## src/rtl/beep_seq.sv

```systemverilog
// Two-tone buzzer sequencer: plays NUM_SEG segments that alternate between two latched tones.
// Define BEEP_SEQ_GAP_EN to insert a silent GAP_TICKS gap between segments.
module beep_seq #(
    parameter int SEG_TICKS = 250,
    parameter int NUM_SEG   = 4,
    parameter int DIV_W     = 8,
    parameter int GAP_TICKS = 50
) (
    input  logic             clk,
    input  logic             rst,
    input  logic             start,
    input  logic             abort,
    input  logic [DIV_W-1:0] div_a,
    input  logic [DIV_W-1:0] div_b,
    output logic             beep,
    output logic             busy,
    output logic             over
);

    localparam int TICK_MAX = (SEG_TICKS > GAP_TICKS) ? SEG_TICKS : GAP_TICKS;
    localparam int TICK_W   = $clog2(TICK_MAX + 1);
    localparam int SEG_W    = $clog2(NUM_SEG + 1);
    localparam logic [TICK_W-1:0] SEG_LAST = TICK_W'(SEG_TICKS - 1);
    localparam logic [SEG_W-1:0]  LAST_SEG = SEG_W'(NUM_SEG - 1);
`ifdef BEEP_SEQ_GAP_EN
    localparam logic [TICK_W-1:0] GAP_LAST = TICK_W'(GAP_TICKS - 1);

    typedef enum logic [1:0] {
        IDLE = 2'd0,
        PLAY = 2'd1,
        DONE = 2'd2,
        GAP  = 2'd3
    } state_t;
`else
    typedef enum logic [1:0] {
        IDLE = 2'd0,
        PLAY = 2'd1,
        DONE = 2'd2
    } state_t;
`endif

    state_t             state, state_n;
    logic [SEG_W-1:0]   seg, seg_n;
    logic [TICK_W-1:0]  tick, tick_n;
    logic [DIV_W-1:0]   tone_cnt, tone_n;
    logic [DIV_W-1:0]   lat_a, lat_a_n;
    logic [DIV_W-1:0]   lat_b, lat_b_n;
    logic [DIV_W-1:0]   div_cur;
    logic               beep_n, over_n;

    always_ff @(posedge clk) begin
        if (rst) begin
            state    <= IDLE;
            seg      <= '0;
            tick     <= '0;
            tone_cnt <= '0;
            lat_a    <= '0;
            lat_b    <= '0;
            beep     <= 1'b0;
            over     <= 1'b0;
        end else begin
            state    <= state_n;
            seg      <= seg_n;
            tick     <= tick_n;
            tone_cnt <= tone_n;
            lat_a    <= lat_a_n;
            lat_b    <= lat_b_n;
            beep     <= beep_n;
            over     <= over_n;
        end
    end

    // Even segments play tone A, odd segments tone B.
    assign div_cur = seg[0] ? lat_b : lat_a;

    always_comb begin
        state_n = state;
        seg_n   = seg;
        tick_n  = tick;
        tone_n  = tone_cnt;
        lat_a_n = lat_a;
        lat_b_n = lat_b;
        beep_n  = beep;
        over_n  = over;

        if (abort) begin
            state_n = IDLE;
            seg_n   = '0;
            tick_n  = '0;
            tone_n  = '0;
            beep_n  = 1'b0;
            over_n  = 1'b0;
        end else begin
            case (state)
                IDLE, DONE: begin
                    if (start) begin
                        state_n = PLAY;
                        seg_n   = '0;
                        tick_n  = '0;
                        tone_n  = '0;
                        beep_n  = 1'b0;
                        over_n  = 1'b0;
                        lat_a_n = div_a;
                        lat_b_n = div_b;
                    end
                end
                PLAY: begin
                    if (div_cur == '0) begin
                        tone_n = '0;
                        beep_n = 1'b0;
                    end else if (tone_cnt == div_cur - DIV_W'(1)) begin
                        tone_n = '0;
                        beep_n = ~beep;
                    end else begin
                        tone_n = tone_cnt + DIV_W'(1);
                    end

                    // Segment boundary overrides the tone step: every segment starts silent.
                    if (tick == SEG_LAST) begin
                        tick_n = '0;
                        tone_n = '0;
                        beep_n = 1'b0;
                        if (seg == LAST_SEG) begin
                            state_n = DONE;
                            over_n  = 1'b1;
                        end else begin
                            seg_n = seg + SEG_W'(1);
`ifdef BEEP_SEQ_GAP_EN
                            state_n = GAP;
`endif
                        end
                    end else begin
                        tick_n = tick + TICK_W'(1);
                    end
                end
`ifdef BEEP_SEQ_GAP_EN
                GAP: begin
                    beep_n = 1'b0;
                    tone_n = '0;
                    if (tick == GAP_LAST) begin
                        tick_n  = '0;
                        state_n = PLAY;
                    end else begin
                        tick_n = tick + TICK_W'(1);
                    end
                end
`endif
                default: begin
                    state_n = IDLE;
                    beep_n  = 1'b0;
                    over_n  = 1'b0;
                end
            endcase
        end
    end

`ifdef BEEP_SEQ_GAP_EN
    assign busy = (state == PLAY) || (state == GAP);
`else
    assign busy = (state == PLAY);
`endif

endmodule

```

## config.mk

```make
export PLATFORM = ihp-sg13g2
export DESIGN_NAME = beep_seq
export DESIGN_NICKNAME = d
export VERILOG_FILES = /design/src/rtl/beep_seq.sv
export SDC_FILE = /design/constraint.sdc
export NUM_CORES = 1
export LEC_CHECK = 0
export ABC_AREA = 1
export BUFFER_PORTS_ARGS = -buffer_cell sg13g2_buf_2
export CORE_AREA = 22 22 129 132
export CTS_CLUSTER_SIZE = 7
export DETAILED_ROUTE_END_ITERATION = 16
export DIE_AREA = 0 0 151 154
export SETUP_SLACK_MARGIN = 0.15
export SLEW_MARGIN = 20
export SYNTH_ARGS = -nofsm -noshare
export SYNTH_HDL_FRONTEND = slang
export SYNTH_SLANG_ARGS = --single-unit
```

## constraint.sdc

```tcl
create_clock -name clk -period 4.6 [get_ports clk]
set_input_delay 0.23 -clock clk [delete_from_list [all_inputs] [get_ports clk]]
set_output_delay 0.23 -clock clk [all_outputs]
set_load 0.02 [all_outputs]
```

==> qor.txt, run 1 <==
CTS Buffer Depth = 2
Fmax = 518 MHz
Main combinational cell family by area after synthesis = simple AND/OR/NAND/NOR gates
Hold Vio Cnt, Final = 0
Remaining antenna violation count = 0
Leakage power total = 433 nW
Tcrit/Tclk final = 0.419
Max Fanout on Critical Path = 8
Syn_area_per_cell = 13.7 um^2
Vias in the first global route = 1783
Worst Path Required = 4.69 ns
Pint = 555 uW
Drt pass-1 iters = 6
Nets = 377
Peak supply drop = 1.20 mV
Synth cell types = 24
HP Class = primary input to flip-flop
Logic gate share of total power = 0.091
Minimum clock period = 1.93 ns
CTS tree = built
Clk root buf = buf_4
Clk pwr share = 0.220
Standard-cell row count = 28
Die ar. = 0.0233 mm^2
Fin. max-slew vios = 0
Most frequent cells in the layout = inv_1, nand2_1, dfrbpq_1, tiehi, nor2_1
Share of post-route cells with drive strength above 1 = 0.120
Worst-path cell chain = buf_1 -> buf_1 -> inv_8 -> nand2_1 -> nand2_2 -> nor2_2 -> nand3_1 -> nor2_2 -> nand3_1 -> xnor2_1 -> xnor2_1 -> nand2_1 -> nand2_2 -> nand2_2 -> nand2_2 -> nor2_1
RSZ-0062 raised after global routing = no
CP delay by family, top = simple AND/OR/NAND/NOR gates
Crit path largest cell delay = 0.23 ns
Hold_buf cts = 0
First-pass GRT wire length = 10300 um
Path type of the worst setup path = flip-flop to flip-flop
Area Overhead vs Synth = 14.6%
Slew HR = 0.858
Post-CTS Setup Inserts = 0
Antenna diodes = 0
Crit path buffers/inverters = 3
Crit path DAT = 2.02 ns
Most Crowded Layer GR = Metal2
Die Ht = 154 um
Slowest cell on crit path = buf_1
Vias = 1759
Detailed Route Iter0 Violations = 38
Grt ovf = 0
Clock Latency Late Sink = 0.22 ns
Drt wl/cell = 16.9 um
CP endpoint kind = flip-flop
Multiplexer share of the synthesized area = 0
Switching Share = 0.172
Seq cells post-synth = 38
Net Sw Power = 115 uW
Resized Gates After CTS = 0
Initial Utilization = 0.347
Max_cap viols = 0
Worst-Margin Slew = 0.357 ns
Max-fanout violation count = 0
TritonCTS Sinks = 38
Total wire length = 6030 um
Pwr Total = 671 uW
Hpwl dp = 4970 um
Vias per cell = 4.93
Post-route setup TNS = 0 ns
CP Launch Type = flip-flop
Metal2 Resource Use GR = 0.108
Width of the die = 151 um
Status = finished, final reports clean
Xor/xnor share of the synthesized area = 0.0408
Seq/Total Area, Yosys = 0.475
Gr usage total = 0.0396
Num tapcells = 0
Initial antenna violation count = 0
H-tree depth = 3
Metal4 Use GR = 0
Simple-Gate Fraction of Synth Area = 0.253
CTS buffer count = 9
Synthesized cell area = 0.00392 mm^2
PD cells = 150 mW/mm^2
GPL Wtd Cong = 0.468
Synth warnings = 1
Metal3 Usage GRT = 0.0557
Pin count of the biggest net entering global routing = 9
Clk slew on worst S/H paths = 0.04 ns
Clock Skews = 0.00518 ns
I/O Buffers = 22
Post-route DRC = 0
Power share of the sequential group = 0.690
Post-synthesis compound-gate area fraction = 0.129
Core footprint = 0.0113 mm^2
Most frequent cell on the critical path = nand2_2
Gate Count Post-Synth = 285
Final setup violation count = 0
Ports = 23
## cell type report
| cell class | instances | area, um^2 |
|---|---|---|
| Fill cell | 741 | 6790 |
| Sequential cell | 38 | 1860 |
| Multi-Input combinational cell | 189 | 1660 |
| Inverter | 50 | 285 |
| Tie cell | 38 | 276 |
| Timing Repair Buffer | 31 | 265 |
| Clock buffer | 9 | 131 |
| Clock inverter | 2 | 10.9 |
## state kept, by name, summed over array words and instances (netlist names)
name,flops
beep,1
lat_a,8
lat_b,8
over,1
seg,3
state,1
tick,8
tone_cnt,8
## per-layer routing
layer	share of wire	routed length (um)	vias to the layer above
Metal1	-	-	1029
Metal2	0.58	3520	710
Metal3	0.39	2370	20
Metal4	0.024	142	0
Metal5	0	0	-
## Yosys cell counts (all sizes together)
cell type / number / area, um^2
o21ai: 24 / 218
dfrbpq: 38 / 1860
nor4: 1 / 10.9
xor2: 1 / 14.5
xnor2: 10 / 145
nand3: 9 / 81.6
nor2b: 5 / 49.0
nor3: 9 / 81.6
nand2: 57 / 435
nor2: 36 / 276
nand4: 2 / 21.8
a22oi: 1 / 10.8
tiehi: 1 / 7.26
a21oi: 29 / 263
buf: 7 / 105
inv: 50 / 285
nand2b: 4 / 36.3
a21o: 1 / 12.7
## worst paths after layout
path,to,depth (start not counted),startpoint,slack (ns)
max reg2reg,tone_cnt[4]$_SDFFE_PP0P_,16,seg[0]$_SDFFE_PP0P_,2.67
max,tone_cnt[4]$_SDFFE_PP0P_,16,seg[0]$_SDFFE_PP0P_,2.67
min reg2reg,seg[2]$_SDFFE_PP0P_,1,seg[2]$_SDFFE_PP0P_,0.28
min,lat_a[0]$_SDFFE_PP0P_,3,div_a[0],0.21
## stage by stage
stage               worst slack, ns   util  area, um^2  hold slack (ns)  cells
CTS                            2.64  0.398        4490            0.197    357
floorplan                      3.16      -        4180            0.257    322
detailed placement             2.67  0.385        4340            0.269    346
global placement               2.73  0.385        4340            0.267    346
finish                         2.67  0.398        4490            0.214    357
global route                   2.43  0.398        4490            0.195    357
## power groups by stage
stage	clock network [mW]	registers [mW]	logic, mW
2_1_floorplan	0	0.467	0.0456
3_3_place_gp	0	0.468	0.0600
3_5_place_dp	0	0.468	0.0609
4_1_cts	0.154	0.462	0.0612
5_1_grt	0.167	0.463	0.0701
6_report	0.147	0.463	0.0608
## worst min-delay path: cells and delay by family
| kind | cells | cell delay [ns] |
|---|---|---|
| buffers and inverters | 1 | 0.06 |
| AO/OA/AOI/OAI | 2 | 0.12 |
## cells by family (layout without fill, tap and decap cells)
| logic type | Yosys count | in the layout |
|---|---|---|
| AND/OR/NAND/NOR | 123 | 123 |
| buffers and inverters | 57 | 92 |
| AO/OA/AOI/OAI | 55 | 55 |
| flip-flops | 38 | 38 |
| XOR/XNOR | 11 | 11 |
| other | 1 | 38 |
No activity file was read; power rests on OpenSTA's default activity.
==> run 2: changes to the inputs <==
==> constraint.sdc (replaced) <==
create_clock -name clk -period 1.8 [get_ports clk]
set_input_delay 0.09 -clock clk [delete_from_list [all_inputs] [get_ports clk]]
set_output_delay 0.09 -clock clk [all_outputs]
set_load 0.02 [all_outputs]
==> run 2 against run 1 <==
Against the previous run: final area up 1.6%; largest cell class unchanged; highest routed layer unchanged; fmax up 23%; power rose to 2.6 times the previous value; die area unchanged; sequential power rose to 2.5 times the previous value; combinational power rose to 2.7 times the previous value; clock power rose to 2.6 times the previous value; first-iteration DRC count up 120%; register-to-register slack worse by 2.4 ns; core utilization up 0.64 points.
==> qor.txt, run 2 (synthesized netlist as in run 1, its figures left out) <==
Status = finished, final reports clean (unchanged)
Worst-path cell chain = buf_8 -> inv_8 -> nand2_2 -> nand2_2 -> nor2_2 -> nand3_1 -> nor2_2 -> nand3_1 -> xnor2_1 -> xnor2_1 -> nand2_1 -> nand2_2 -> nand2_2 -> nand2_2 -> nor2_2 (was buf_1 -> buf_1 -> inv_8 -> nand2_1 -> nand2_2 -> nor2_2 -> nand3_1 -> nor2_2 -> nand3_1 -> xnor2_1 -> xnor2_1 -> nand2_1 -> nand2_2 -> nand2_2 -> nand2_2 -> nor2_1)
Most common cell after layout, fill and taps aside = inv_1
Core footprint = 0.0113 mm^2 (unchanged)
Clock Latency Late Sink = 0.23 ns (was 0.22 ns)
Power share of the sequential group = 0.686 (was 0.690)
Gr usage total = 0.0396 (unchanged)
Worst Path Required = 1.91 ns (was 4.69 ns)
Nets = 383 (was 377)
Leakage power total = 427 nW (was 433 nW)
Initial antenna violation count = 0 (unchanged)
Post-route setup TNS = 0 ns (unchanged)
Minimum clock period = 1.57 ns (was 1.93 ns)
Vias in the first global route = 1779 (was 1783)
Clock Skews = 0.00588 ns (was 0.00518 ns)
Final setup violation count = 0 (unchanged)
RSZ-0062 raised after global routing = yes (was no)
Net Sw Power = 301 uW (was 115 uW)
HP Class = primary input to flip-flop (unchanged)
Worst-Margin Slew = 0.324 ns (was 0.357 ns)
Total wire length = 6190 um (was 6030 um)
Hold Crit Start = div_a[4] (was div_a[0])
Max-fanout violation count = 0 (unchanged)
CP Launch Type = flip-flop (unchanged)
Post-route DRC = 0 (unchanged)
Slowest cell on crit path = dfrbpq_2 (was buf_1)
Logic gate share of total power = 0.094 (was 0.091)
H-tree depth = 3 (unchanged)
CP endpoint kind = flip-flop (unchanged)
Clk root buf = buf_4 (unchanged)
TritonCTS Sinks = 38 (unchanged)
Pint = 1.42 mW (was 555 uW)
Tcrit/Tclk final = 0.874 (was 0.419)
CP delay by family, top = simple AND/OR/NAND/NOR gates (unchanged)
Crit path buffers/inverters = 2 (was 3)
Ports = 23 (unchanged)
I/O Buffers = 22 (unchanged)
Peak supply drop = 2.53 mV (was 1.20 mV)
CTS tree = built (unchanged)
Hold Vio Cnt, Final = 0 (unchanged)
Drt pass-1 iters = 4 (was 6)
Die Ht = 154 um (unchanged)
Initial Utilization = 0.347 (unchanged)
Vias = 1780 (was 1759)
Placed Cells = 346 (unchanged)
R2r setup slk = 0.23 ns (was 2.67 ns)
WHS Path Cells = 3 (unchanged)
Width of the die = 151 um (unchanged)
PD cells = 378 mW/mm^2 (was 150 mW/mm^2)
Die ar. = 0.0233 mm^2 (unchanged)
Fin. max-slew vios = 0 (unchanged)
Area Overhead vs Synth = 16.4% (was 14.6%)
Remaining antenna violation count = 0 (unchanged)
Reg-to-Reg Start = seg[0]$_SDFFE_PP0P_ (unchanged)
Grt ovf = 0 (unchanged)
Hold WS = 0.0670 ns (was 0.214 ns)
Detailed Route Iter0 Violations = 85 (was 38)
Crit path DAT = 1.68 ns (was 2.02 ns)
Hold worst-path end = lat_a[4]$_SDFFE_PP0P_ (was lat_a[0]$_SDFFE_PP0P_)
Clk pwr share = 0.220 (about the same)
Most frequent cells in the layout = inv_1, nand2_1, tiehi (was inv_1, nand2_1, dfrbpq_1, tiehi, nor2_1)
Drt wl/cell = 17.1 um (was 16.9 um)
GPL Wtd Cong = 0.476 (was 0.468)
First-pass GRT wire length = 10200 um (was 10300 um)
Post-route insts no fill = 363 (was 357)
Hold_buf cts = 0 (unchanged)
Standard-cell row count = 28 (unchanged)
Share of post-route cells with drive strength above 1 = 0.132 (was 0.120)
Most frequent cell on the critical path = nand2_2 (unchanged)
Crit path largest cell delay = 0.20 ns (was 0.23 ns)
CTS buffer count = 9 (unchanged)
Antenna diodes = 0 (unchanged)
Max Fanout on Critical Path = 8 (unchanged)
Path type of the worst setup path = flip-flop to flip-flop (unchanged)
Fin util = 0.404 (was 0.398)
Clk slew on worst S/H paths = 0.04 ns (about the same)
Num tapcells = 0 (unchanged)
Max_cap viols = 0 (unchanged)
CTS Buffer Depth = 2 (unchanged)
Slew HR = 0.871 (was 0.858)
Switching Share = 0.175 (was 0.172)
Fmax = 635 MHz (was 518 MHz)
Worst r2r dst = tone_cnt[7]$_SDFFE_PP0P_ (was tone_cnt[4]$_SDFFE_PP0P_)
Worst Reg-to-Reg Cells = 15 (was 16)
Vias per cell = 4.90 (was 4.93)
Pin count of the biggest net entering global routing = 9 (unchanged)
Hpwl dp = 5060 um (was 4970 um)
run 2: worst reg2reg max path: stages, from the launching register on:
cell and delay, ns:
dfrbpq_2 0.20, buf_8 0.09, inv_8 0.03, nand2_2 0.03, nand2_2 0.07, nor2_2 0.08, nand3_1 0.12, nor2_2 0.08
nand3_1 0.14, xnor2_1 0.14, xnor2_1 0.10, nand2_1 0.05, nand2_2 0.08, nand2_2 0.04, nand2_2 0.12, nor2_2 0.08
run 2: area by class of cell:
type / count / area [um^2]
Inverter: 50 / 285
Tie cell: 38 / 276
Fill cell: 749 / 6720
Sequential cell: 38 / 1860
Multi-Input combinational cell: 189 / 1670
Timing Repair Buffer: 37 / 325
Clock buffer: 9 / 131
Clock inverter: 2 / 10.9
run 2: worst max-delay path by stage:
stage	startpoint	to	cells after the start
4_1_cts	seg[0]$_SDFFE_PP0P_	tone_cnt[7]$_SDFFE_PP0P_	15
2_1_floorplan	seg[0]$_SDFFE_PP0P_	tone_cnt[1]$_SDFFE_PP0P_	15
3_5_place_dp	seg[0]$_SDFFE_PP0P_	tone_cnt[7]$_SDFFE_PP0P_	15
5_1_grt	seg[0]$_SDFFE_PP0P_	tone_cnt[6]$_SDFFE_PP0P_	15
3_3_place_gp	seg[0]$_SDFFE_PP0P_	tone_cnt[7]$_SDFFE_PP0P_	15
6_report	seg[0]$_SDFFE_PP0P_	tone_cnt[7]$_SDFFE_PP0P_	15
run 2: power groups by stage:
stage / registers, mW / clock network [mW] / logic, mW
6_report: 1.18 / 0.379 / 0.162
4_1_cts: 1.18 / 0.396 / 0.159
3_5_place_dp: 1.20 / 0 / 0.156
3_3_place_gp: 1.20 / 0 / 0.154
2_1_floorplan: 1.19 / 0 / 0.117
5_1_grt: 1.18 / 0.433 / 0.186
run 2: repair_timing:
action / in CTS / in global routing
setup buffers: 1 / 5
pin swaps: 0 / 3
gates cloned: 0 / 0
endpoints found under the setup margin: 7 / 9
hold endpoints to repair: 0 / 0
gates resized for setup: 0 / 5
run 2: metrics by stage:
step,instance area [um^2],total power [mW],worst slack (ns)
floorplan,4180,1.31,0.356
detailed placement,4350,1.35,0.118
finish,4560,1.72,0.226
global route,4560,1.80,0.0687
global placement,4350,1.35,0.214
CTS,4500,1.74,0.156
run 2: per-layer routing:
metal | vias up | global-route usage | wire length, um | share of wire
Metal4 | 0 | 0 | 95 | 0.015
Metal5 | - | 0 | 0 | 0
Metal2 | 722 | 0.108 | 3710 | 0.60
Metal3 | 18 | 0.0558 | 2380 | 0.38
Metal1 | 1040 | - | - | -
==> run 3: changes to the inputs <==
--- a/config.mk
+++ b/config.mk
@@ -7,10 +7,10 @@
 export LEC_CHECK = 0
 export ABC_AREA = 1
 export BUFFER_PORTS_ARGS = -buffer_cell sg13g2_buf_2
-export CORE_AREA = 22 22 129 132
+export CORE_AREA = 22 22 160 108
 export CTS_CLUSTER_SIZE = 7
 export DETAILED_ROUTE_END_ITERATION = 16
-export DIE_AREA = 0 0 151 154
+export DIE_AREA = 0 0 182 130
 export SETUP_SLACK_MARGIN = 0.15
 export SLEW_MARGIN = 20
 export SYNTH_ARGS = -nofsm -noshare
==> run 3 against run 2 <==
Against the previous run: clock skew decreased by 0.0017 ns; combinational power increased by 9%; critical path type unchanged; first-iteration DRC count decreased by 19%; sequential share of layout area decreased by 0.74 points; wire length increased by 5.4%; die area increased by 1.7%; sequential power about the same; highest routed layer unchanged; critical endpoint is now tone_cnt[3]$_SDFFE_PP0P_.
==> qor.txt, run 3 (synthesized netlist as in run 1, its figures left out) <==
Pre-CTS setup slack = 0.142 ns (was 0.118 ns)
Standard-cell row count = 22 (was 28)
HP Class = primary input to flip-flop (unchanged)
Ports = 23 (unchanged)
Gr usage total = 0.0389 (was 0.0396)
Tcrit/Tclk final = 0.887 (was 0.874)
Worst Path Required = 1.91 ns (about the same)
Most frequent cell on the critical path = nand2_2 (unchanged)
Pwr Total = 1.74 mW (was 1.72 mW)
Antenna diodes = 0 (unchanged)
Fillcell total = 761 (was 749)
Fin. max-slew vios = 0 (unchanged)
Num tapcells = 0 (unchanged)
Peak supply drop = 3.75 mV (was 2.53 mV)
Hold Vio Cnt, Final = 0 (unchanged)
Clk root buf = buf_4 (unchanged)
Most common cell after layout, fill and taps aside = inv_1 (unchanged)
Detailed Route Iter0 Violations = 69 (was 85)
H-tree depth = 3 (unchanged)
Vias per cell = 4.95 (was 4.90)
Die ar. = 0.0237 mm^2 (was 0.0233 mm^2)
Fin util = 0.405 (was 0.404)
Drt pass-1 iters = 4 (unchanged)
Vias in the first global route = 1879 (was 1779)
Most frequent cells in the layout = inv_1, nand2_1, tiehi (unchanged)
CP delay by family, top = simple AND/OR/NAND/NOR gates (unchanged)
Worst-path cell chain = buf_8 -> inv_8 -> nand2_1 -> nand2_2 -> nor2_2 -> nand3_1 -> nor2_2 -> nand3_1 -> xnor2_1 -> xnor2_1 -> nand2_1 -> nand2_2 -> nand2_2 -> nand2_2 -> buf_8 -> nor2b_2 (was buf_8 -> inv_8 -> nand2_2 -> nand2_2 -> nor2_2 -> nand3_1 -> nor2_2 -> nand3_1 -> xnor2_1 -> xnor2_1 -> nand2_1 -> nand2_2 -> nand2_2 -> nand2_2 -> nor2_2)
Die Ht = 130 um (was 154 um)
Area Overhead vs Synth = 18.5% (was 16.4%)
Clock Skews = 0.00417 ns (was 0.00588 ns)
Pin count of the biggest net entering global routing = 9 (unchanged)
Crit path largest cell delay = 0.21 ns (was 0.20 ns)
R2r setup slk = 0.20 ns (was 0.23 ns)
RSZ-0062 raised after global routing = yes (unchanged)
Share of post-route cells with drive strength above 1 = 0.158 (was 0.132)
PD cells = 374 mW/mm^2 (was 378 mW/mm^2)
Slew HR = 0.909 (was 0.871)
Slowest cell on crit path = dfrbpq_2 (unchanged)
GPL Wtd Cong = 0.503 (was 0.476)
Final setup violation count = 0 (unchanged)
Post-route setup TNS = 0 ns (unchanged)
TritonCTS Sinks = 38 (unchanged)
Hpwl dp = 5160 um (was 5060 um)
Crit path buffers/inverters = 3 (was 2)
CP Launch Type = flip-flop (unchanged)
Vias = 1822 (was 1780)
CTS Buffer Depth = 2 (unchanged)
Clk slew on worst S/H paths = 0.04 ns (about the same)
I/O Buffers = 22 (unchanged)
CTS buffer count = 9 (unchanged)
CTS tree = built (unchanged)
First-pass GRT wire length = 10800 um (was 10200 um)
Initial Utilization = 0.342 (was 0.347)
Core footprint = 0.0115 mm^2 (was 0.0113 mm^2)
Initial antenna violation count = 0 (unchanged)
Total wire length = 6530 um (was 6190 um)
Minimum clock period = 1.60 ns (was 1.57 ns)
Worst Slack Setup Final = 0.203 ns (was 0.226 ns)
Path type of the worst setup path = flip-flop to flip-flop (unchanged)
Drt wl/cell = 17.7 um (was 17.1 um)
Fmax = 626 MHz (was 635 MHz)
Grt ovf = 0 (unchanged)
Clock Latency Late Sink = 0.23 ns (about the same)
Max-fanout violation count = 0 (unchanged)
Status = finished, final reports clean (unchanged)
Remaining antenna violation count = 0 (unchanged)
Post-route DRC = 0 (unchanged)
Nets = 388 (was 383)
Max Fanout on Critical Path = 8 (unchanged)
Hold_buf cts = 0 (unchanged)
CP endpoint kind = flip-flop (unchanged)
Leakage power total = 436 nW (was 427 nW)
Width of the die = 182 um (was 151 um)
Max_cap viols = 0 (unchanged)
Crit path DAT = 1.70 ns (was 1.68 ns)
Worst-Margin Slew = 0.227 ns (was 0.324 ns)
run 3: cell types whose count changed in the layout (fill, tap and decap cells not counted), sizes merged:
| cell | delta |
|---|---|
| buf | +5 |
run 3: worst min-delay path: stages:
cell and delay, ns:
buf_2 0.06, o21ai_1 0.08, a21oi_1 0.03
run 3: where the power goes:
part | switching, mW | total (mW) | internal [mW]
clock | 0.190 | 0.376 | 0.186
combinational | 0.108 | 0.177 | 0.0683
sequential | 0.00917 | 1.18 | 1.17
total | 0.307 | 1.74 | 1.43
run 3: through the flow:
stage               hold slack [ns]  cells  instance area [um^2]
floorplan                     0.228    322                  4180
global placement              0.268    349                  4370
detailed placement            0.277    349                  4370
CTS                          0.0530    361                  4530
global route                 0.0552    368                  4640
finish                       0.0669    368                  4640
run 3: final timing paths:
check	startpoint	endpoint	cells past startpoint
min reg2reg	seg[2]$_SDFFE_PP0P_	seg[2]$_SDFFE_PP0P_	1
max reg2reg	seg[0]$_SDFFE_PP0P_	tone_cnt[3]$_SDFFE_PP0P_	16
max	seg[0]$_SDFFE_PP0P_	tone_cnt[3]$_SDFFE_PP0P_	16
min	div_b[2]	lat_b[2]$_SDFFE_PP0P_	3
run 3: layout make-up:
type	instances	area [um^2]	share of cell area
Sequential cell	38	1860	0.401
Tie cell	38	276	0.0594
Inverter	50	285	0.0614
Clock buffer	9	131	0.0281
Timing Repair Buffer	42	379	0.0817
Clock inverter	2	10.9	0.00235
Multi-Input combinational cell	189	1700	0.366
run 3: layer usage:
metal   wire length, um  share of wire  vias to the layer above  global-route usage
Metal4               38         0.0058                        0                   0
Metal3             3190           0.49                       16              0.0701
Metal5                0              0                        -                   0
Metal1                -              -                     1050                   -
Metal2             3300           0.51                      756              0.0870
run 3: timing repair:
item	in CTS	in global routing
endpoints found under the setup margin	8	9
gates resized for setup	2	13
setup buffers	1	7
pin swaps	0	8
